[config.mk]
export PLATFORM = asap7
export DESIGN_NAME = blink_seq_ctrl
export DESIGN_NICKNAME = d
export VERILOG_FILES = /design/src/rtl/blink_pkg.sv /design/src/rtl/blink_prescaler.sv /design/src/rtl/blink_seq_ctrl.sv
export SDC_FILE = /design/constraint.sdc
export NUM_CORES = 1
export LEC_CHECK = 0
export BUFFER_PORTS_ARGS = -buffer_cell BUFx2_ASAP7_75t_R
export CAP_MARGIN = 10
export CORE_MARGIN = 1
export CORE_UTILIZATION = 35
export CORNER = BC
export CTS_CLUSTER_DIAMETER = 30
export CTS_CLUSTER_SIZE = 25
export DETAILED_ROUTE_END_ITERATION = 7
export HOLD_SLACK_MARGIN = 10.0
export PLACE_DENSITY_LB_ADDON = 0.15
export SLEW_MARGIN = 40
export SYNTH_ARGS = -nofsm -noshare
export SYNTH_HDL_FRONTEND = slang
export SYNTH_HIERARCHICAL = 1
export SYNTH_MINIMUM_KEEP_SIZE = 0
export SYNTH_SLANG_ARGS = --single-unit
[constraint.sdc]
# times in ps, capacitances in fF
create_clock -name clk -period 280 [get_ports clk]
set_clock_uncertainty 15 [all_clocks]
set_input_delay 56 -clock clk [delete_from_list [all_inputs] [get_ports clk]]
set_output_delay 56 -clock clk [all_outputs]
set_load 5 [all_outputs]
[src/rtl/blink_pkg.sv]
// rtl/blink_pkg.sv - shared state, opcode and mode constants plus pattern helpers
package blink_pkg;

  localparam logic [1:0] ST_IDLE = 2'd0;
  localparam logic [1:0] ST_RUN  = 2'd1;
  localparam logic [1:0] ST_HOLD = 2'd2;

  localparam logic [1:0] OP_SET_EXP  = 2'd0;
  localparam logic [1:0] OP_SET_MODE = 2'd1;
  localparam logic [1:0] OP_START    = 2'd2;
  localparam logic [1:0] OP_STOP     = 2'd3;

  localparam logic [1:0] MODE_ROTL   = 2'd0;
  localparam logic [1:0] MODE_ROTR   = 2'd1;
  localparam logic [1:0] MODE_BOUNCE = 2'd2;
  localparam logic [1:0] MODE_INVERT = 2'd3;

  localparam logic [7:0] PAT_INIT = 8'h01;

  // Bounce direction for the next shift: the ends force a reversal before shifting.
  function automatic logic bounce_dir(input logic [7:0] pat, input logic dir_left);
    logic go_left;
    if (pat[7])      go_left = 1'b0;
    else if (pat[0]) go_left = 1'b1;
    else             go_left = dir_left;
    return go_left;
  endfunction

  function automatic logic [7:0] next_pattern(input logic [1:0] mode, input logic [7:0] pat,
                                              input logic dir_left);
    logic [7:0] res;
    case (mode)
      MODE_ROTL:   res = {pat[6:0], pat[7]};
      MODE_ROTR:   res = {pat[0], pat[7:1]};
      MODE_BOUNCE: res = bounce_dir(pat, dir_left) ? (pat << 1) : (pat >> 1);
      default:     res = ~pat;
    endcase
    return res;
  endfunction

endpackage

[src/rtl/blink_prescaler.sv]
// rtl/blink_prescaler.sv - power-of-two prescaler producing a one-cycle tick
module blink_prescaler #(
  parameter int PRESC_W = 16
) (
  input  logic       clk,
  input  logic       rst_n,
  input  logic       run,
  input  logic       clear,
  input  logic [3:0] exponent,
  output logic       tick
);

  logic [PRESC_W-1:0] r_count;
  logic [PRESC_W-1:0] w_limit;

  assign w_limit = (PRESC_W'(1) << exponent) - PRESC_W'(1);
  assign tick    = run && (r_count == w_limit);

  // Count while running; wrap on the terminal count, hold otherwise.
  always_ff @(posedge clk or negedge rst_n) begin
    if (!rst_n)      r_count <= '0;
    else if (clear)  r_count <= '0;
    else if (tick)   r_count <= '0;
    else if (run)    r_count <= r_count + PRESC_W'(1);
  end

endmodule

[src/rtl/blink_seq_ctrl.sv]
// rtl/blink_seq_ctrl.sv - strobed-command LED pattern sequencer
module blink_seq_ctrl
  import blink_pkg::*;
#(
  parameter int         PRESC_W = 16,
  parameter logic [3:0] DEF_EXP = 4'd4
) (
  input  logic       clk,
  input  logic       rst_n,
  input  logic       ena,
  input  logic [7:0] ui_in,
  input  logic [7:0] uio_in,
  output logic [7:0] uo_out,
  output logic [7:0] uio_out,
  output logic [7:0] uio_oe
);

  logic [1:0] r_state;
  logic [7:0] r_pattern;
  logic [1:0] r_mode;
  logic [3:0] r_exp;
  logic [2:0] r_step;
  logic       r_tick;
  logic       r_dir_left;
  logic       r_strobe;
  logic       r_armed;

  logic [1:0] w_state_nxt;
  logic [1:0] w_op;
  logic       w_cmd;
  logic       w_run;
  logic       w_presc_clear;
  logic       w_tick;
  logic       w_unused;

  assign w_unused = &{1'b0, uio_in, ui_in[4]};

  // r_armed blocks the first edge after reset so a strobe held across release is not a command.
  assign w_cmd = ui_in[7] & ~r_strobe & r_armed;
  assign w_op  = ui_in[6:5];
  assign w_run = (r_state == ST_RUN) && ena;
  assign w_presc_clear = w_cmd && ((w_op == OP_SET_EXP) ||
                                   ((w_op == OP_START) && (r_state == ST_IDLE)));

  blink_prescaler #(.PRESC_W(PRESC_W)) u_presc (
    .clk      (clk),
    .rst_n    (rst_n),
    .run      (w_run),
    .clear    (w_presc_clear),
    .exponent (r_exp),
    .tick     (w_tick)
  );

  // Strobe edge detector history.
  always_ff @(posedge clk or negedge rst_n) begin
    if (!rst_n) begin
      r_strobe <= 1'b0;
      r_armed  <= 1'b0;
    end else begin
      r_strobe <= ui_in[7];
      r_armed  <= 1'b1;
    end
  end

  // Next state: commands first, then the enable-driven RUN/HOLD handover.
  always_comb begin
    w_state_nxt = r_state;
    if (w_cmd && (w_op == OP_STOP))
      w_state_nxt = ST_IDLE;
    else if (w_cmd && (w_op == OP_START) && (r_state == ST_IDLE))
      w_state_nxt = ST_RUN;
    else if ((r_state == ST_RUN) && !ena)
      w_state_nxt = ST_HOLD;
    else if ((r_state == ST_HOLD) && ena)
      w_state_nxt = ST_RUN;
  end

  // State register.
  always_ff @(posedge clk or negedge rst_n) begin
    if (!rst_n) r_state <= ST_IDLE;
    else        r_state <= w_state_nxt;
  end

  // Pattern, configuration and step counter; a command wins over a coincident tick.
  always_ff @(posedge clk or negedge rst_n) begin
    if (!rst_n) begin
      r_pattern  <= PAT_INIT;
      r_mode     <= MODE_ROTL;
      r_exp      <= DEF_EXP;
      r_step     <= 3'd0;
      r_tick     <= 1'b0;
      r_dir_left <= 1'b1;
    end else if (w_cmd) begin
      r_tick <= 1'b0;
      case (w_op)
        OP_SET_EXP: r_exp <= ui_in[3:0];
        OP_SET_MODE: begin
          r_mode     <= ui_in[1:0];
          r_pattern  <= PAT_INIT;
          r_dir_left <= 1'b1;
        end
        OP_STOP: begin
          r_pattern <= PAT_INIT;
          r_step    <= 3'd0;
        end
        default: ;
      endcase
    end else if (w_tick) begin
      r_pattern <= next_pattern(r_mode, r_pattern, r_dir_left);
      if (r_mode == MODE_BOUNCE)
        r_dir_left <= bounce_dir(r_pattern, r_dir_left);
      r_step <= r_step + 3'd1;
      r_tick <= 1'b1;
    end else begin
      r_tick <= 1'b0;
    end
  end

  assign uo_out  = r_pattern;
  assign uio_out = {r_step, r_mode, r_tick, (r_state == ST_HOLD), (r_state == ST_RUN)};
  assign uio_oe  = 8'hFF;

endmodule

# ---- After elaboration in Yosys (flattened, before gate mapping)
# Index checks and enable logic that the tools add are counted.
dict set report word_totals {
  reg_bits 39
  latchBits 0
  ramBits 0
  mem_bits_ro 0
  in_bits 19
  out_inout_bits 24
  n_memories 0
}
dict set report op_classes {
  addsub 3
  n_mul 0
  div 0
  n_lt_le_gt_ge 0
  n_eq_ne 11
  shift 1
  muxes 24
  bitwise 4
  reduce_logical 24
}
# operator n
set op_table {}
lappend op_table {{$mux 16} 3}
lappend op_table {{$mux 8} 4}
lappend op_table {{$pmux 8 s3} 1}
lappend op_table {{$add 16x1->16 const B} 1}
lappend op_table {{$eq 16x16->1} 1}
lappend op_table {{$shl 1x4->16 const A} 1}
lappend op_table {{$sub 16x2->16 const B} 1}
lappend op_table {{$logic_and 1x1->1} 9}
lappend op_table {{$mux 1} 9}
lappend op_table {{$mux 3} 3}
lappend op_table {{$eq 2x2->1 const B} 4}
lappend op_table {{$mux 2} 4}
lappend op_table {{$not 8->8} 1}
lappend op_table {{$reduce_and 2->1} 4}
lappend op_table {{$eq 2x1->1 const B} 3}
lappend op_table {{$logic_not 2->1} 3}
lappend op_table {{$ne 2x1->1 const B} 2}
lappend op_table {{$reduce_bool 2->1} 2}
lappend op_table {{$reduce_bool 4->1} 1}
lappend op_table {{$add 3x1->3 const B} 1}
lappend op_table {{$reduce_and 3->1} 1}
lappend op_table {{$reduce_bool 3->1} 1}
lappend op_table {{$and 1x1->1} 2}
lappend op_table {{$ne 2x2->1 const B} 1}
lappend op_table {{other kinds (4)} 4}

# ---- Logic depth before layout (Yosys ltp)
# Gate-level depths: netlist of the first run.
dict set report depth {
  ltp_word 10
  ltp_mapped 14
  depth_no_buf 11
}

# ---- Hierarchy
# The synthesis of the first run kept the hierarchy.
# module instances cells_per_inst area_per_inst_um2
set modules_own_cells {}
lappend modules_own_cells {blink_seq_ctrl 1 151 20.368}
lappend modules_own_cells {blink_prescaler 1 155 19.741}

# ---- Worst setup path before layout of the first run
# No wires, ideal clock.
dict set report synth_timing {
  kind {register to register}
  startpoint {register r_exp[3]}
  endpoint {register r_pattern[2], in the netlist uo_out[2]}
  arrival_time_ps 278.0
  t_required_ps 250.0
  slack_ps -28.0
  path_stages_with_launch 15
  n_path_buf 3
  period_less_slack_ps 308.0
  cell_sequence {DFFASRHQNx1 > INVx1 > BUFx4f > BUFx4f > AND2x2 > AO221x1 > OR3x1 > OR4x1 > OR4x1 > INVx1 > NAND2x1 > INVx2 > BUFx3 > OA21x2 > AO32x1}
}
dict set report synth_via {
  elab_chain_len 6
}
# element line_no
set synth_lines {}
lappend synth_lines {{start, declared} blink_seq_ctrl.sv:21} ;# logic [3:0] r_exp;
lappend synth_lines {{start signal, assigned} blink_seq_ctrl.sv:96} ;# OP_SET_EXP: r_exp <= ui_in[3:0];
lappend synth_lines {{$shl 1x4->16} blink_prescaler.sv:16} ;# assign w_limit = (PRESC_W'(1) << exponent) - PRESC_W'(1);
lappend synth_lines {{$sub 16x2->16} blink_prescaler.sv:16}
lappend synth_lines {{$eq 16x16->1} blink_prescaler.sv:17} ;# assign tick = run && (r_count == w_limit);
lappend synth_lines {{$logic_and 1x1->1} blink_prescaler.sv:17}
lappend synth_lines {{named net w_tick} blink_seq_ctrl.sv:33} ;# logic w_tick;
lappend synth_lines {{$reduce_bool 2->1 (no source line)} n/a}
lappend synth_lines {{$reduce_and 2->1 (no source line)} n/a}
lappend synth_lines {{end signal, assigned} blink_seq_ctrl.sv:109} ;# r_pattern <= next_pattern(r_mode, r_pattern, r_dir_left);
lappend synth_lines {{end, declared} blink_seq_ctrl.sv:19} ;# logic [7:0] r_pattern;
# The timed path passes the listed nets, and every way through them passes these cells.
# A chain may end at the register's enable or synchronous reset.

# ---- Worst setup path after layout of the first run
dict set report layout_timing {
  startpoint {register r_exp[3]}
  endpoint {register r_step[2]}
}
dict set report layout_via {
  elab_chain_len 6
}
# element line_no
set layout_lines {}
lappend layout_lines {{$shl 1x4->16} blink_prescaler.sv:16}
lappend layout_lines {{$sub 16x2->16} blink_prescaler.sv:16}
lappend layout_lines {{$eq 16x16->1} blink_prescaler.sv:17}
lappend layout_lines {{$logic_and 1x1->1} blink_prescaler.sv:17}
lappend layout_lines {{named net w_tick} blink_seq_ctrl.sv:33}
lappend layout_lines {{$reduce_bool 2->1 (no source line)} n/a}
lappend layout_lines {{$reduce_and 2->1 (no source line)} n/a}
lappend layout_lines {{end signal, assigned} blink_seq_ctrl.sv:112} ;# r_step <= r_step + 3'd1;
lappend layout_lines {{end, declared} blink_seq_ctrl.sv:22} ;# logic [2:0] r_step;
# The timed path passes the listed nets, and every way through them passes these cells.

==> impl_metrics.tcl, run 1 <==
set metrics [dict create \
    criticalPathCategory "flop to flop" \
    layout.nets 429 \
    rsz0062_at_grt "true" \
    synth_top_cell_area_share_pct 36.9 \
    drive_gt1_share_pct 38.8 \
    worst_slew_pin_slew_ps 81.7 \
    ant_nets 0 \
    wl_per_cell_um 1.69 \
    multiInputGateArea_um2 21.2 \
    critPathSlowestCell "DFFASRHQNx1" \
    start_kind "flop" \
    crit_fanout 12 \
    rows 39 \
    required_ps 295 \
    coreArea_um2 112 \
    tns_ps -159 \
    finalCritPeriodShare_pct 106 \
    dr_total_vias 3026 \
    setup_viol 12 \
    ir_drop_uv 4770 \
    path_common_cell "OR4x1" \
    yosysUniqueCellTypes 40 \
    wl_um 823 \
    grt-busiest-layer "M2" \
    start_util_pct 35.8 \
    worst_r2r_path_depth 12 \
    gr-total-overflow 0 \
    drt-initial-drc-count 59 \
    cts.clk_slew.worst_paths_ps 18 \
    min_period_ps 297 \
    finalInstanceArea_um2 49.6 \
    power_uw 891 \
    cp-endpoint "r_step[2]$_DFFE_PN0P_" \
    grt_max_degree 25 \
    placed_area_um2 47.7 \
    syn_area_um2 40.1 \
    worstSkewPairLatency_ps 42 \
    dp_hpwl_um 615 \
    synthTopCellsByArea "DFFASRHQNx1 (37%), OA21x2 (5.9%), OR3x1 (5.2%)" \
    fmax_mhz 3360 \
    setup_ws_ps -17.4 \
    die_area_um2 161 \
    avgSynthCellArea_um2 0.131 \
    ys_ff_latch 39 \
    arrival_ps 313 \
    maxCapViolCount 0 \
    r2r_start "r_exp[3]$_DFFE_PN0P_" \
    first_global_vias 2967 \
    antenna_cells 0 \
    syn_inst 306 \
    fill_cells 631 \
    grt_util_all_layers_pct 6.42 \
    use_m2_pct 15.1 \
    mostFrequentLayoutCell "TIEHIx1" \
    worstHoldPathType "input port to flop" \
    route.detailed.drc 0 \
    via_per_inst 6.20 \
    htree_levels 2 \
    layout_common_cells "TIEHIx1 (48), BUFx3 (39), DFFASRHQNx1 (39)" \
    io_pins 43 \
    portBuffers 25 \
    leakage_uw 0.0289 \
    slew_violations 0 \
    grtUsagem4_pct 1.83 \
    power_density_nw_per_um2 18000 \
    cts_buffers 5 \
    die_width_um 12.7 \
    violations "setup timing" \
    reg2reg_slack_ps -17 \
    seq_area_um2 14.8 \
    cp_cell_sequence "INVx1 > BUFx6f > AND2x4 > AO221x1 > OR3x1 > OR4x1 > OR4x1 > INVx2 > INVx1 > OR4x1 > XNOR2x2 > AND2x2" \
    grt_pass1_wl_mm 1.38 \
    clock_path_buffers 2 \
    reg2reg_to "r_step[2]$_DFFE_PN0P_" \
    die_h_um 12.7 \
    cts_root_buf "BUFx4" \
    cts_num_sinks 39 \
    worstSetupStartpoint "r_exp[3]$_DFFE_PN0P_" \
    gp_congestion 0.520 \
    outcome "finished with violations" \
    m3_usage_pct 12.9 \
    drt_first_pass_iters 4 \
    yosysTopAreaCell "DFFASRHQNx1" \
    relSlewSlack_pct 74.5 \
    hold_viol_final 0 \
    crit_path_max_incr_delay_ps 44 \
    ys_seq_area_share_pct 36.9 \
    cts_tree "done" \
    setup.worst_path.end_class "flop" \
    syn_to_final_growth_pct 23.7 \
    yosys_warnings 33 \
]
## worst min-delay path by stage
stage / startpoint / to / slack, ps / cells past startpoint
final: ui_in[7] / r_strobe$_DFF_PN0_ / 12 / 2
after global routing: ui_in[7] / r_strobe$_DFF_PN0_ / 10 / 2
after CTS: rst_n / r_armed$_DFF_PN0_ / 11 / 1
after detailed placement: r_step[0]$_DFFE_PN0P_ / r_step[0]$_DFFE_PN0P_ / 35 / 2
after global placement: r_step[0]$_DFFE_PN0P_ / r_step[0]$_DFFE_PN0P_ / 34 / 2
after floorplan: rst_n / r_dir_left$_DFFE_PN1P_ / 15 / 0
## cell type report
type | count | area share, %
multi-input combinational | 201 | 42.8
sequential | 39 | 29.8
timing repair buffer | 72 | 12.6
tap | 78 | 4.58
tie | 48 | 4.23
inverter | 42 | 4.06
clock buffer | 7 | 1.85
timing repair inverter | 1 | 0.118
## report_power, final
part	internal (uW)	switching, uW	leakage (uW)
Clock	82.8	69.3	0.000761
Sequential	224	48.5	0.00439
Combinational	250	216	0.0237
Total	557	334	0.0289
## cells in the mapped netlist, drive strengths merged
| cell | instances |
|---|---|
| AND4 | 3 |
| OR5 | 2 |
| AO211 | 1 |
| NAND2 | 21 |
| INV | 42 |
| NOR2 | 5 |
| NOR3 | 3 |
| AO21 | 16 |
| AND2 | 17 |
| OAI21 | 10 |
| BUF | 22 |
| AO221 | 3 |
| XNOR2 | 5 |
| OA211 | 5 |
| OR4 | 12 |
| OR2 | 8 |
| AOI21 | 4 |
| AO22 | 2 |
| AO32 | 5 |
| XOR2 | 2 |
| NAND3 | 1 |
| OA31 | 2 |
| OAI22 | 2 |
| OR3 | 27 |
| DFFASRHQN | 39 |
| TIEHI | 2 |
| AND3 | 21 |
| AOI22 | 1 |
| OA21 | 23 |
## stage by stage
step	hold WS (ps)	utilization, %	worst slack (ps)	instances
final	12.2	44.3	-17.4	488
after global routing	10.3	44.3	-23.5	488
after detailed placement	34.7	42.6	-19.2	472
after CTS	10.6	44.2	-16.6	487
after global placement	34.0	42.6	-19.1	472
after floorplan	15.2	-	-17.7	352
## what timing repair did
| item | in CTS | in global routing |
|---|---|---|
| endpoints found under the setup margin | 11 | 12 |
| resized for setup | 10 | 0 |
| pin swaps | 1 | 1 |
| setup buffers | 3 | 0 |
| endpoints found under the hold margin | 1 | 3 |
| hold buffers | 1 | 1 |
| cloned | 4 | 0 |
## routing by layer
metal,up-vias,routed length (um)
M2,1676,340
M3,128,410
M4,23,55
M5,0,17
M6,0,0
M1,1199,-
M7,-,0
## flip-flops by register name, summed over array words and instances (netlist names)
name,cells
uo_out,8
r_exp,4
r_step,3
r_state,2
u_presc/r_count,16
r_mode,2
r_dir_left,1
r_tick,1
r_strobe,1
r_armed,1
## critical path: cells and delay by family, from the launching register on
family                    cells  cell delay [ps]
xor gates and xnor gates      1               22
DFF                           1               44
AOI/OAI and AO/OA             1               24
and+or+nand+nor               6              131
buffers and inverters         4               46
## cells by family (layout without fill, tap and decap cells)
group           after synthesis  after routing  share of synthesized area, %
other cells                   2             48                         0.218
simple gates                120            120                          28.8
flops                        39             39                          36.9
compound gates               74             74                          20.8
buf+inv                      64            122                          10.5
xor+xnor                      7              7                          2.84
No activity file was read; power rests on OpenSTA's default activity.
==> inputs of run 2 (changes only) <==
==> constraint.sdc (replaced) <==
# times in ps, capacitances in fF
create_clock -name clk -period 280 [get_ports clk]
set_clock_uncertainty 15 [all_clocks]
set_input_delay 14 -clock clk [delete_from_list [all_inputs] [get_ports clk]]
set_output_delay 14 -clock clk [all_outputs]
set_load 5 [all_outputs]
==> run 2 against run 1 <==
The run still ends with setup timing unresolved. Via count grew 4.8%. Combinational power up 1%. Hold slack better by 0.63 ps. First-iteration DRC count is 10% higher. Cell count grew 7.0%. Sequential power grew 1%. Non-clock buffer count is 33 higher. Fmax down 0.94%. Wire length is 4.0% higher. Sequential cell count did not move. Design area is 4.5% higher. Setup slack got worse by 2.8 ps. Critical path type unchanged.
==> impl_metrics.tcl, run 2 (synthesis results as in run 1) <==
set metrics [dict create \
    htree_levels 2 \
    cts_num_sinks 39 \
    die_width_um 12.7 \
    drt_first_pass_iters 4 \
    start_util_pct 35.8 \
    tns_ps -166 \
    layout.nets 462 \
    coreArea_um2 112 \
    grt_pass1_wl_mm 1.38 \
    wl_um 856 \
    worstSkewPairLatency_ps 42 \
    portBuffers 25 \
    grt_max_degree 37 \
    route.detailed.drc 0 \
    wl_per_cell_um 1.64 \
    setup_viol 12 \
    min_path_cells 5 \
    power_uw 897 \
    gp_congestion 0.518 \
    cts_root_buf "BUFx4" \
    antenna_cells 0 \
    first_global_vias 2971 \
    fill_cells 597 \
    cts_buffers 5 \
    hold_viol_final 0 \
    m3_usage_pct 13.8 \
    worstHoldPathType "input port to flop" \
    leakage_uw 0.0303 \
    cts.clk_slew.worst_paths_ps 17 \
    syn_to_final_growth_pct 29.2 \
    dr_total_vias 3171 \
    start_kind "flop" \
    setup.worst_path.end_class "flop" \
    largest_reg_flops 16 \
    cts_tree "done" \
    crit_fanout 5 \
    fmax_mhz 3330 \
    criticalPathCategory "flop to flop" \
    rsz0062_at_grt "true" \
    grt_util_all_layers_pct 6.50 \
    setup_ws_ps -20.2 \
    slew_violations 0 \
    die_area_um2 161 \
    regMostFlops "u_presc/r_count" \
    drive_gt1_share_pct 43.7 \
    grt-busiest-layer "M2" \
    io_pins 43 \
    clock_path_buffers 2 \
    wl_m3_um 456 \
    use_m2_pct 14.1 \
    required_ps 294 \
    die_h_um 12.7 \
    ir_drop_uv 4790 \
    arrival_ps 314 \
    drt-initial-drc-count 65 \
    worst_r2r_path_depth 12 \
    outcome "finished with violations" \
    grtUsagem4_pct 2.00 \
    dp_hpwl_um 619 \
    gr-total-overflow 0 \
    dr_wl_m4_um 56 \
    multiInputGateArea_um2 21.2 \
    worst_slew_pin_slew_ps 127 \
    layout_common_cells "BUFx2 (67), TIEHIx1 (48), DFFASRHQNx1 (39)" \
    violations "setup timing" \
    finalCritPeriodShare_pct 107 \
    via_per_inst 6.07 \
    mostFrequentLayoutCell "BUFx2" \
    wl_m2_um 324 \
    ant_nets 0 \
    power_density_nw_per_um2 17300 \
    min_period_ps 300 \
    fin_util_pct 46.3 \
    seq_area_um2 14.8 \
    whs_ps 12.8 \
    rows 39 \
    maxCapViolCount 0 \
    relSlewSlack_pct 60.4 \
]
[run 2: changes by cell type in the layout (fill, tap and decap cells not counted), sizes merged]
cell,change
BUF,+34
[run 2: area by class of cell]
| type | count | area share (%) |
|---|---|---|
| sequential | 39 | 28.5 |
| timing repair buffer | 105 | 16.3 |
| clock buffer | 8 | 1.80 |
| tap | 78 | 4.39 |
| multi-input combinational | 201 | 40.8 |
| tie | 48 | 4.05 |
| inverter | 42 | 3.99 |
| timing repair inverter | 1 | 0.113 |
[run 2: worst max-delay path, stage by stage, from the launching register on]
cell and delay (ps):
DFFASRHQNx1 55, INVx3 13, BUFx6f 16, AND2x4 13
OA21x2 17, OR4x1 28, AO211x2 17, OR4x1 31
INVx2 11, INVx2 5, OR4x1 28, XNOR2x2 22
AND2x2 14
[run 2: power by group]
group,total [uW],internal [uW],switching [uW]
clock network,148,79.3,69.0
logic,472,256,217
registers,277,225,52.2
total,897,560,338
[run 2: what timing repair did]
action,in CTS,in global routing
setup buffers,3,4
hold buffers,41,0
pin swaps,3,12
gates cloned,1,0
gates resized for setup,6,4
hold endpoints to repair,61,0
setup endpoints to repair,11,15
[run 2: layer usage]
layer | share of wire, % | vias to the layer above
M1 | - | 1265
M2 | 38 | 1748
M3 | 53 | 136
M4 | 6.5 | 22
M5 | 2.2 | 0
M6 | 0 | 0
M7 | 0 | -
[run 2: metrics by stage]
stage	instances	cell area (um^2)	worst slack, ps
3_3_place_gp	465	47.0	-16.8
2_1_floorplan	352	42.4	-17.7
3_5_place_dp	465	47.0	-19.8
5_1_grt	522	51.8	-26.4
6_report	522	51.8	-20.2
4_1_cts	518	51.3	-18.1
[run 2: worst paths after layout]
check,from,endpoint,slack (ps)
worst max-delay path,r_exp[1]$_DFFE_PN0P_,r_step[2]$_DFFE_PN0P_,-20
worst min-delay path,ena,r_state[0]$_DFFE_PN0P_,13
worst max register to register,r_exp[1]$_DFFE_PN0P_,r_step[2]$_DFFE_PN0P_,-20
worst min register to register,r_step[0]$_DFFE_PN0P_,r_step[0]$_DFFE_PN0P_,35
max in group asynchronous,rst_n,u_presc/r_count[7]$_DFFE_PN0P_,171
min in group asynchronous,rst_n,r_dir_left$_DFFE_PN1P_,22
